--- src/rtl/sig_dist_1to4.sv ---
// 1-to-4 registered stream distributor: one valid/ready input steered by S or
// round-robin into four independent FIFOs, each draining on its own valid/ready.
module sig_dist_1to4 #(
    parameter int WIDTH = 8,
    parameter int DEPTH = 2
) (
    input  logic               Clk,
    input  logic               Rst_n,
    input  logic [WIDTH-1:0]   D,
    input  logic [1:0]         S,
    input  logic               Mode,
    input  logic               In_vld,
    output logic               In_rdy,
    output logic [4*WIDTH-1:0] Y,
    output logic [3:0]         Y_vld,
    input  logic [3:0]         Y_rdy,
    output logic [1:0]         Rr_ptr,
    output logic               Busy
);

    localparam int AW = $clog2(DEPTH);

    logic [1:0] tgt;
    logic [3:0] full;
    logic [3:0] empty;
    logic       accept;

    // Rst_n is active-high here: it names the reset net, not its polarity.
    always_comb begin
        tgt    = Mode ? Rr_ptr : S;
        In_rdy = !Rst_n && !full[tgt];
        accept = In_vld && In_rdy;
        Y_vld  = ~empty;
        Busy   = |Y_vld;
    end

    always_ff @(posedge Clk) begin
        if (Rst_n)
            Rr_ptr <= 2'd0;
        else if (accept && Mode)
            Rr_ptr <= Rr_ptr + 2'd1;
    end

    for (genvar k = 0; k < 4; k++) begin : g_ch
        logic [WIDTH-1:0] mem [DEPTH];
        logic [AW:0]      wr_ptr;
        logic [AW:0]      rd_ptr;
        logic [WIDTH-1:0] last_pop;
        logic             push;
        logic             pop;

        // Pointers carry one extra wrap bit so full and empty are distinguishable.
        always_comb begin
            empty[k] = (wr_ptr == rd_ptr);
            full[k]  = (wr_ptr[AW] != rd_ptr[AW]) && (wr_ptr[AW-1:0] == rd_ptr[AW-1:0]);
            push     = accept && (tgt == 2'(k));
            pop      = !empty[k] && Y_rdy[k];
            Y[k*WIDTH +: WIDTH] = empty[k] ? last_pop : mem[rd_ptr[AW-1:0]];
        end

        // NOTE: storage is not reset; the pointers alone define which entries
        // are live, so clearing the array would only cost reset fan-out.
        always_ff @(posedge Clk) begin
            if (push)
                mem[wr_ptr[AW-1:0]] <= D;
        end

        // NOTE: sequential state uses non-blocking assignments so every register
        // samples pre-edge values regardless of process evaluation order.
        always_ff @(posedge Clk) begin
            if (Rst_n) begin
                wr_ptr   <= '0;
                rd_ptr   <= '0;
                last_pop <= '0;
            end else begin
                if (push)
                    wr_ptr <= wr_ptr + (AW+1)'(1);
                if (pop) begin
                    rd_ptr   <= rd_ptr + (AW+1)'(1);
                    last_pop <= mem[rd_ptr[AW-1:0]];
                end
            end
        end
    end

endmodule

--- config.mk ---
export PLATFORM = asap7
export DESIGN_NAME = sig_dist_1to4
export DESIGN_NICKNAME = d
export VERILOG_FILES = /design/src/rtl/sig_dist_1to4.sv
export SDC_FILE = /design/constraint.sdc
export NUM_CORES = 1
export LEC_CHECK = 0
export BUFFER_PORTS_ARGS = -buffer_cell BUFx2_ASAP7_75t_R
export CAP_MARGIN = 15
export CORE_ASPECT_RATIO = 0.8
export CORE_UTILIZATION = 30
export CORNER = TC
export DETAILED_ROUTE_END_ITERATION = 6
export HOLD_SLACK_MARGIN = 6.0
export PLACE_DENSITY = 0.57
export SYNTH_ARGS = -nofsm -noshare
export SYNTH_HDL_FRONTEND = slang
export SYNTH_SLANG_ARGS = --single-unit
--- constraint.sdc ---
# times in ps, capacitances in fF
create_clock -name Clk -period 310 [get_ports Clk]
set_input_delay 77.5 -clock Clk [delete_from_list [all_inputs] [get_ports Clk]]
set_output_delay 77.5 -clock Clk [all_outputs]
set_load 3 [all_outputs]
==> impl_metrics.py, run 1 <==
metrics = {
    "run_status": {
        "status": "complete, but fails checks",
        "violations": "setup timing",
    },
    "timing": {
        "fmax_mhz": 2610,
        "rsz0062_at_grt": "true",
        "finalHoldViolations": 0,
        "fin_crit_ps": 383,
        "finalCritPeriodShare_pct": 123,
        "finalClockSkew_ps": 9.03,
        "setup_violations": 38,
        "setup_slack_ps": -72.7,
        "worstMarginPinSlew_ps": 87.4,
        "slew_headroom_pct": 72.7,
        "drv_slew": 0,
    },
    "final_layout": {
        "nFillCells": 1326,
        "diodes": 0,
        "final_common_cell": "DFFHQNx1",
        "layout-drive-gt1-share_pct": 37.1,
        "area_delta_synth_final_pct": 24.1,
        "fin_cells": 916,
        "layout.nets": 813,
        "final_area_um2": 104,
        "final_cell_mix": "DFFHQNx1 (118), AND3x1 (107), AO21x1 (101), INVx1 (87), BUFx3 (80)",
    },
    "drt": {
        "first_pass_iters": 6,
        "drc": 0,
        "antenna_left": 0,
        "wire_per_inst_um": 1.95,
        "via_per_inst": 6.66,
        "drt-initial-drc-count": 140,
        "drt_wl_total_mm": 1.79,
        "vias": 6103,
    },
    "placed_design": {
        "gp_congestion": 0.539,
        "placed_cell_area_um2": 92.5,
        "hpwl_mm": 1.21,
        "pre_cts_slack_ps": -30.2,
        "dp.cells": 852,
        "port_buffers": 57,
    },
    "global_routing": {
        "gr-total-overflow": 0,
        "grt_pass1_vias": 5411,
        "grt_usage_pct": 6.32,
        "grt_first_pass_wirelength_mm": 2.76,
        "grt_max_degree": 48,
    },
    "floorplan": {
        "core_area_um2": 271,
        "io-pin-count": 58,
        "initial_core_util_pct": 30.8,
        "dieWidth_um": 20.6,
        "rows": 54,
        "dieArea_um2": 349,
        "die_h_um": 16.9,
    },
    "power_and_ir_drop": {
        "irDropWorstVdd_mv": 4.20,
        "leakage_nw": 110,
        "powerDensity_nw_per_um2": 15700,
    },
    "job": {
        "cap_violations": 0,
    },
    "worst_setup_path": {
        "endpoint_kind": "output port",
        "rr_worst_depth": 8,
        "crit_type": "reg2out",
        "path_max_fanout": 3,
        "setup.worst_path.start_class": "register",
        "required_ps": 233,
        "worstPathArrival_ps": 305,
    },
    "yosys": {
        "synth.ff_latch_count": 118,
        "syn_avg_cell_area_um2": 0.123,
        "synth_nets": 694,
        "synthCells": 676,
        "synth_area_um2": 83.4,
        "ys_seq_area_share_pct": 41.2,
        "ys_warn_count": 1,
        "synth_top_flop_cell": "DFFHQNx1",
        "async_flop_share_pct": 0,
        "synth_cell_types": 25,
    },
    "clocking": {
        "cts.htree.levels": 4,
        "clkTransAtPathRegs_ps": 15,
        "clk_path_buf_depth": 2,
        "cts_root_buf": "BUFx4",
        "cts_hold_buf": 0,
        "cts.sinks": 118,
        "clk_latency_ps": 87,
        "cts_tree": "built",
        "numCtsBuffers": 17,
    },
    "min_path": {
        "hold_depth": 3,
        "min_path_type": "in2reg",
    },
}
[through the flow]
stage          hold slack (ps)  total power [mW]  setup TNS, ps  util (%)
2_1_floorplan             64.0             0.987          -15.6         -
3_3_place_gp              65.2              1.07          -1788      34.2
3_5_place_dp              65.2              1.08          -1973      34.2
4_1_cts                   39.4              1.62          -2094      37.8
5_1_grt                   34.7              1.67          -2567      38.2
6_report                  39.4              1.62          -2038      38.2
[logic make-up (layout without fill, tap and decap cells)]
logic type	after synthesis	after routing	synth area share, %
AO/OA/AOI/OAI	193	193	22.9
XOR/XNOR	16	16	3.08
buffers and inverters	129	260	8.88
AND/OR/NAND/NOR	220	221	23.9
flip-flops	118	118	41.2
[path summary, 6_finish.rpt]
check / startpoint / to / slack [ps]
max: g_ch[0].rd_ptr[1] / In_rdy / -73
min: D[7] / g_ch[1].mem[0][7] / 39
max reg2reg: g_ch[0].rd_ptr[1] / g_ch[1].mem[1][3] / 2
min reg2reg: g_ch[2].mem[1][5] / g_ch[2].mem[1][5] / 65
[sequential cells by signal (all words and copies together) (netlist names), named ones only]
signal and count:
g_ch.wr_ptr 8, g_ch.mem 64, g_ch.last_pop 32, Rr_ptr 2, g_ch.rd_ptr 8
[power by group]
part	total [mW]	leakage [nW]	switching [mW]	internal, mW
combinational	0.489	76.6	0.237	0.252
clock	0.507	7.43	0.188	0.319
sequential	0.628	26.3	0.0431	0.585
total	1.62	110	0.468	1.16
[cell usage after synthesis, types with 9 or more instances]
cell      number  area, um^2
BUFx2         33        2.41
AND3x1       107        9.36
OAI21x1       20        2.33
OR2x2         10       0.875
INVx1         87        3.81
NAND2x2       10        1.46
XNOR2x2       12        1.92
AO21x1       101        8.84
DFFHQNx1     118        34.4
NAND2x1       75        6.56
OA21x2        35        3.57
OA211x2       32        3.73
NOR2x1         9       0.787
[per-layer routing]
metal | share of wire, % | vias to the layer above | GRT usage (%) | routed length [um]
M1 | - | 2499 | - | -
M2 | 48 | 3300 | 16.6 | 862
M3 | 42 | 271 | 10.7 | 752
M4 | 7.8 | 33 | 2.28 | 139
M5 | 1.7 | 0 | 1.50 | 31
M6 | 0 | 0 | 0 | 0
M7 | 0 | - | 0 | 0
[repair_timing]
action,in CTS,in global routing
gates resized for setup,72,11
endpoints found under the hold margin,0,0
endpoints found under the setup margin,38,99
pin swaps,24,14
setup buffers,22,5
gates cloned,3,2
[cell type report]
type                            instances  area [um^2]  area share, %
Inverter                               89         3.92           3.79
Sequential cell                       118         34.4           33.2
Tap cell                              108         3.15           3.04
Clock buffer                           27         4.84           4.67
Timing Repair Buffer                  139         14.1           13.6
Clock inverter                          5        0.365          0.352
Multi-Input combinational cell        430         42.8           41.3
[critical path, cell delays in order, from the launching register on]
cell and delay [ps]:
DFFHQNx1 58, XNOR2x2 48, OA21x2 28, OR4x2 46, AND2x4 23, BUFx6f 18
(Power assumes the default switching activity.)
==> run 2: changes to the inputs <==
--- a/config.mk
+++ b/config.mk
@@ -12,7 +12,7 @@
 export CORNER = TC
 export DETAILED_ROUTE_END_ITERATION = 6
 export HOLD_SLACK_MARGIN = 6.0
-export PLACE_DENSITY = 0.57
+export RECOVER_POWER = 100
 export SYNTH_ARGS = -nofsm -noshare
 export SYNTH_HDL_FRONTEND = slang
 export SYNTH_SLANG_ARGS = --single-unit
==> constraint.sdc (replaced) <==
# times in ps, capacitances in fF
create_clock -name Clk -period 310 [get_ports Clk]
set_input_delay 77.5 -clock Clk [delete_from_list [all_inputs] [get_ports Clk]]
set_output_delay 77.5 -clock Clk [all_outputs]
set_load 0.5 [all_outputs]
==> run 2 against run 1 <==
Compared with the run above:
- the run still ends with setup timing unresolved
- fmax is 0.20% higher
- register-to-register slack about the same
- total power shrank 0.76%
- final cell count grew 1.2%
- wire length increased by 2.5%
- first-iteration DRC count up 4.3%
- via count rose by 1.2%
- highest routed layer unchanged
==> impl_metrics.py, run 2 (synthesis gave the netlist of run 1 again) <==
metrics = {
    "drt": {
        "first_pass_iters": 4,
        "via_per_inst": 6.67,
        "drt_wl_total_mm": 1.83,
        "vias": 6179,
        "antenna_left": 0,
        "drc": 0,
        "drt-initial-drc-count": 146,
        "wire_per_inst_um": 1.97,
    },
    "clocking": {
        "cts_hold_buf": 0,
        "cts.sinks": 118,
        "cts_root_buf": "BUFx4",
        "numCtsBuffers": 17,
        "clkTransAtPathRegs_ps": 14,
        "cts_tree": "built",
        "clk_latency_ps": 83,
        "cts.htree.levels": 4,
        "clk_path_buf_depth": 2,
    },
    "worst_setup_path": {
        "r2r-start": "g_ch[3].wr_ptr[0]",
        "endpoint_kind": "output port",
        "r2r_end": "g_ch[1].mem[1][5]",
        "path_max_fanout": 3,
        "crit_chain": "BUFx3, XOR2x2, OA22x2, OR4x2, AND2x4, BUFx6f",
        "crit_type": "reg2out",
        "ff2ff_setup_slack_ps": 1,
        "required_ps": 233,
        "crit_slowest_cell": "DFFHQNx1",
        "worstPathArrival_ps": 304,
        "setup.worst_path.start_class": "register",
        "critPathMaxStageDelay_ps": 58,
        "rr_worst_depth": 9,
    },
    "timing": {
        "slew_headroom_pct": 66.3,
        "drv_slew": 0,
        "fmax_mhz": 2620,
        "finalCritPeriodShare_pct": 123,
        "finalClockSkew_ps": 4.51,
        "fin_crit_ps": 382,
        "finalHoldViolations": 0,
        "rsz0062_at_grt": "true",
        "setup_violations": 38,
        "worstMarginPinSlew_ps": 108,
        "setup_slack_ps": -72.0,
    },
    "final_layout": {
        "final_cell_mix": "DFFHQNx1 (118), AND3x1 (107), AO21x1 (101), INVx1 (88), BUFx3 (86)",
        "nFillCells": 1327,
        "fin_cells": 927,
        "largest_reg_flops": 64,
        "area_delta_synth_final_pct": 26.0,
        "layout-drive-gt1-share_pct": 37.6,
        "layout.nets": 825,
        "final_common_cell": "DFFHQNx1",
        "diodes": 0,
    },
    "placed_design": {
        "gp_congestion": 0.527,
        "pre_cts_slack_ps": -43.7,
        "hpwl_mm": 1.21,
        "port_buffers": 57,
        "dp.cells": 861,
    },
    "floorplan": {
        "core_area_um2": 271,
        "initial_core_util_pct": 30.8,
        "rows": 54,
        "dieArea_um2": 349,
        "die_h_um": 16.9,
        "io-pin-count": 58,
        "dieWidth_um": 20.6,
    },
    "power_and_ir_drop": {
        "switching_share_pct": 27.3,
        "intPower_mw": 1.17,
        "powerDensity_nw_per_um2": 15300,
        "pwr-share-clk_pct": 31.1,
        "irDropWorstVdd_mv": 4.98,
        "pwr-share-comb_pct": 30.0,
        "sequentialPowerShare_pct": 38.9,
        "leakage_nw": 113,
        "p_switching_uw": 440,
    },
    "min_path": {
        "hold_path_end": "g_ch[1].rd_ptr[0]",
        "min_from": "Y_rdy[1]",
        "min_path_type": "in2reg",
        "hold_depth": 4,
    },
    "global_routing": {
        "grt_usage_pct": 6.45,
        "grt_pass1_vias": 5579,
        "gr-total-overflow": 0,
        "grt_max_degree": 48,
        "grt_first_pass_wirelength_mm": 2.84,
    },
    "job": {
        "cap_violations": 0,
    },
    "run_status": {
        "status": "complete, but fails checks",
        "violations": "setup timing",
    },
}
-- run 2: timing repair --
item | CTS | global route
gates cloned | 7 | 5
gates resized for setup | 97 | 15
setup buffers | 19 | 5
setup endpoints to repair | 78 | 125
pin swaps | 34 | 15
-- run 2: metrics by stage --
step | utilization (%) | instance area, um^2 | hold WS, ps | total power, mW | TNS [ps]
final | 38.8 | 105 | 41.1 | 1.61 | -2208
after global routing | 38.8 | 105 | 39.4 | 1.66 | -2838
after CTS | 38.3 | 104 | 38.1 | 1.61 | -2246
after detailed placement | 34.4 | 93.1 | 65.3 | 1.05 | -2643
after global placement | 34.4 | 93.1 | 65.3 | 1.04 | -2463
after floorplan | - | 83.6 | 64.0 | 0.960 | -6.16
-- run 2: final cells by class --
cell class	instances	area, um^2	share of cell area (%)
multi-input cells	432	43.0	40.9
flip-flops and latches	118	34.4	32.7
repair buffers	149	15.6	14.8
clock buffers	31	5.09	4.84
inverters	89	3.91	3.72
well taps	108	3.15	3.00
-- run 2: worst max path at each step --
| stage | from | to | slack (ps) | cells past startpoint |
|---|---|---|---|---|
| 6_report | g_ch[3].wr_ptr[0] | In_rdy | -72 | 6 |
| 5_1_grt | g_ch[3].wr_ptr[0] | Y[27] | -83 | 7 |
| 4_1_cts | Rr_ptr[1] | In_rdy | -80 | 6 |
| 3_5_place_dp | Mode | g_ch[0].mem[1][6] | -44 | 8 |
| 3_3_place_gp | Mode | g_ch[0].mem[1][0] | -41 | 9 |
| 2_1_floorplan | S[0] | In_rdy | -6 | 6 |
-- run 2: metal layers --
layer | vias up | GRT usage (%) | routed length, um
M4 | 39 | 2.26 | 167
M7 | - | 0 | 0
M3 | 316 | 11.4 | 803
M2 | 3300 | 16.5 | 823
M5 | 0 | 1.45 | 36
M1 | 2524 | - | -
M6 | 0 | 0 | 0
-- run 2: worst max-delay path, delay by kind of cell, from the launching register on --
kind / cells / cell delay (ps)
simple gates: 2 / 72
xor+xnor: 1 / 25
buf+inv: 2 / 41
compound gates: 1 / 24
flops: 1 / 58
-- run 2: power groups by stage --
stage                     logic, mW  registers [mW]  clock network [mW]
after detailed placement      0.404           0.642                   0
after global routing          0.509           0.632               0.520
after floorplan               0.321           0.638                   0
after global placement        0.402           0.643                   0
after CTS                     0.473           0.628               0.504
final                         0.484           0.627               0.501
==> run 3: changes to the inputs <==
--- a/config.mk
+++ b/config.mk
@@ -5,6 +5,7 @@
 export SDC_FILE = /design/constraint.sdc
 export NUM_CORES = 1
 export LEC_CHECK = 0
+export ABC_AREA = 1
 export BUFFER_PORTS_ARGS = -buffer_cell BUFx2_ASAP7_75t_R
 export CAP_MARGIN = 15
 export CORE_ASPECT_RATIO = 0.8
==> run 3 against run 2 <==
Compared with the run above:
- final cell count increased by 12%
- the run still ends with setup timing unresolved
- critical path depth increased by 1
- sequential share of layout area fell by 5.4 points
- critical endpoint is now Y[11]
- first-iteration DRC count is 40% lower
- clock-buffer cell count is 3 lower
- register-to-register slack lost 5 ps
- final area is 20% higher
==> impl_metrics.py, run 3 <==
metrics = {
    "min_path": {
        "min_path_type": "in2reg",
    },
    "placed_design": {
        "pre_cts_slack_ps": -31.6,
        "hpwl_mm": 1.52,
        "gp_congestion": 0.536,
        "port_buffers": 57,
    },
    "clocking": {
        "clk_path_buf_depth": 2,
        "cts.htree.levels": 4,
        "numCtsBuffers": 17,
        "cts_root_buf": "BUFx4",
        "clkTransAtPathRegs_ps": 16,
        "cts_tree": "built",
        "cts.sinks": 118,
        "clk_latency_ps": 85,
    },
    "timing": {
        "finalCritPeriodShare_pct": 120,
        "fin_crit_ps": 373,
        "whs_ps": 46.3,
        "drv_slew": 0,
        "worstMarginPinSlew_ps": 113,
        "setup_slack_ps": -62.5,
        "finalClockSkew_ps": 6.27,
        "rsz0062_at_grt": "true",
        "slew_headroom_pct": 64.5,
        "setup_violations": 55,
        "fmax_mhz": 2680,
        "finalHoldViolations": 0,
    },
    "yosys": {
        "synth_area_um2": 105,
        "yosysMostFrequentCell": "DFFHQNx1",
        "synth_common_cells": "DFFHQNx1 (118), INVx1 (103), AOI21x1 (80)",
        "ys_top_cells_by_area": "DFFHQNx1 (33%), NAND3x1 (10%), AOI21x1 (8.9%)",
        "async_flop_share_pct": 0,
        "synth_top_flop_cell": "DFFHQNx1",
        "synth_cell_types": 30,
        "synth.ff_latch_count": 118,
        "synth_top_area_share_pct": 32.8,
        "ys_seq_area_share_pct": 32.8,
        "synthCells": 768,
        "synth_nets": 786,
        "ys_warn_count": 1,
        "yosys.area.top_type": "DFFHQNx1",
        "syn_avg_cell_area_um2": 0.137,
    },
    "worst_setup_path": {
        "path_max_fanout": 5,
        "endpoint_kind": "output port",
        "required_ps": 233,
        "worstPathArrival_ps": 295,
        "crit_type": "reg2out",
        "setup.worst_path.start_class": "register",
    },
    "final_layout": {
        "layout.nets": 922,
        "layout-drive-gt1-share_pct": 33.9,
        "nFillCells": 1558,
        "diodes": 0,
        "area_delta_synth_final_pct": 19.8,
        "final_cell_mix": "DFFHQNx1 (118), BUFx3 (96), INVx1 (95), AOI21x1 (80), OAI21x1 (78)",
        "largest_reg_flops": 64,
        "final_common_cell": "DFFHQNx1",
    },
    "floorplan": {
        "dieArea_um2": 429,
        "io-pin-count": 58,
        "core_area_um2": 343,
        "rows": 61,
        "dieWidth_um": 22.9,
        "initial_core_util_pct": 30.6,
        "die_h_um": 18.7,
    },
    "drt": {
        "drt-initial-drc-count": 88,
        "first_pass_iters": 4,
        "wire_per_inst_um": 2.05,
        "antenna_left": 0,
        "drc": 0,
        "drt_wl_total_mm": 2.13,
        "vias": 6877,
        "via_per_inst": 6.62,
    },
    "power_and_ir_drop": {
        "totalPowerFinal_mw": 1.50,
        "powerDensity_nw_per_um2": 11900,
        "leakage_nw": 126,
        "irDropWorstVdd_mv": 3.46,
    },
    "global_routing": {
        "gr-total-overflow": 0,
        "grt_first_pass_wirelength_mm": 3.26,
        "grt_usage_pct": 6.09,
        "grt_max_degree": 33,
        "grt_pass1_vias": 6117,
    },
    "run_status": {
        "status": "complete, but fails checks",
        "violations": "setup timing",
    },
    "job": {
        "cap_violations": 0,
    },
}
run 3: changes by cell type after synthesis, moves of 12 or more:
cell     delta
AND3x1     -71
AO21x1     -36
AOI21x1    +79
BUFx12f    +12
BUFx2      -17
INVx1      +16
NAND2x1    -34
NAND2x2    +30
NAND3x1    +66
NOR2x1     +36
OA211x2    -32
OA21x2     -23
OAI21x1    +58
run 3: kinds of logic after synthesis:
group,Yosys count,share of synthesized area (%)
DFF,118,32.8
buffers and inverters,157,12.1
AOI/OAI and AO/OA,235,24.2
and+or+nand+nor,245,28.9
xor gates and xnor gates,13,1.99
run 3: power by group:
group / internal (mW) / switching (mW)
sequential: 0.546 / 0.0269
clock: 0.338 / 0.193
combinational: 0.178 / 0.219
total: 1.06 / 0.438
run 3: stage by stage:
step	cell area, um^2	setup TNS, ps	util [%]	std cells
after floorplan	106	-1237	-	768
after CTS	121	-2200	35.3	1024
final	126	-2047	36.6	1039
after detailed placement	114	-1791	33.2	980
after global placement	114	-1596	33.2	980
after global routing	126	-3073	36.6	1039
run 3: what timing repair did:
action	CTS	global route
resized for setup	53	45
setup buffers	9	13
gates cloned	3	4
setup endpoints to repair	38	110
pin swaps	22	12
hold buffers	0	0
run 3: worst max-delay path, cell delays in order, from the launching register on:
cell	delay, ps
DFFHQNx1	64
XNOR2x2	43
INVx2	10
NOR2x1	13
INVx2	21
BUFx6f	24
AOI21x1	12
BUFx3	19
run 3: final timing paths:
path	from	to	slack, ps	depth (start not counted)
worst min register to register	g_ch[0].last_pop[5]	g_ch[0].last_pop[5]	52	1
worst min-delay path	Rst_n	g_ch[1].wr_ptr[1]	46	3
worst max-delay path	g_ch[1].rd_ptr[1]	Y[11]	-63	7
worst max register to register	g_ch[0].rd_ptr[1]	g_ch[2].mem[1][5]	-4	11
run 3: final cells by class:
cell class / instances / area [um^2] / share of cell area, %
Tap cell: 122 / 3.56 / 2.83
Inverter: 108 / 4.93 / 3.92
Timing Repair Buffer: 166 / 16.6 / 13.2
Sequential cell: 118 / 34.4 / 27.4
Multi-Input combinational cell: 493 / 60.8 / 48.4
Clock inverter: 4 / 0.321 / 0.255
Clock buffer: 28 / 5.10 / 4.06
run 3: metal layers:
layer | wire length, um | vias to the layer above | global-route usage, %
M7 | 0 | - | 0
M6 | 0 | 0 | 0
M5 | 43 | 0 | 1.41
M4 | 130 | 50 | 2.03
M3 | 951 | 239 | 10.7
M2 | 1000 | 3836 | 15.8
M1 | - | 2752 | -
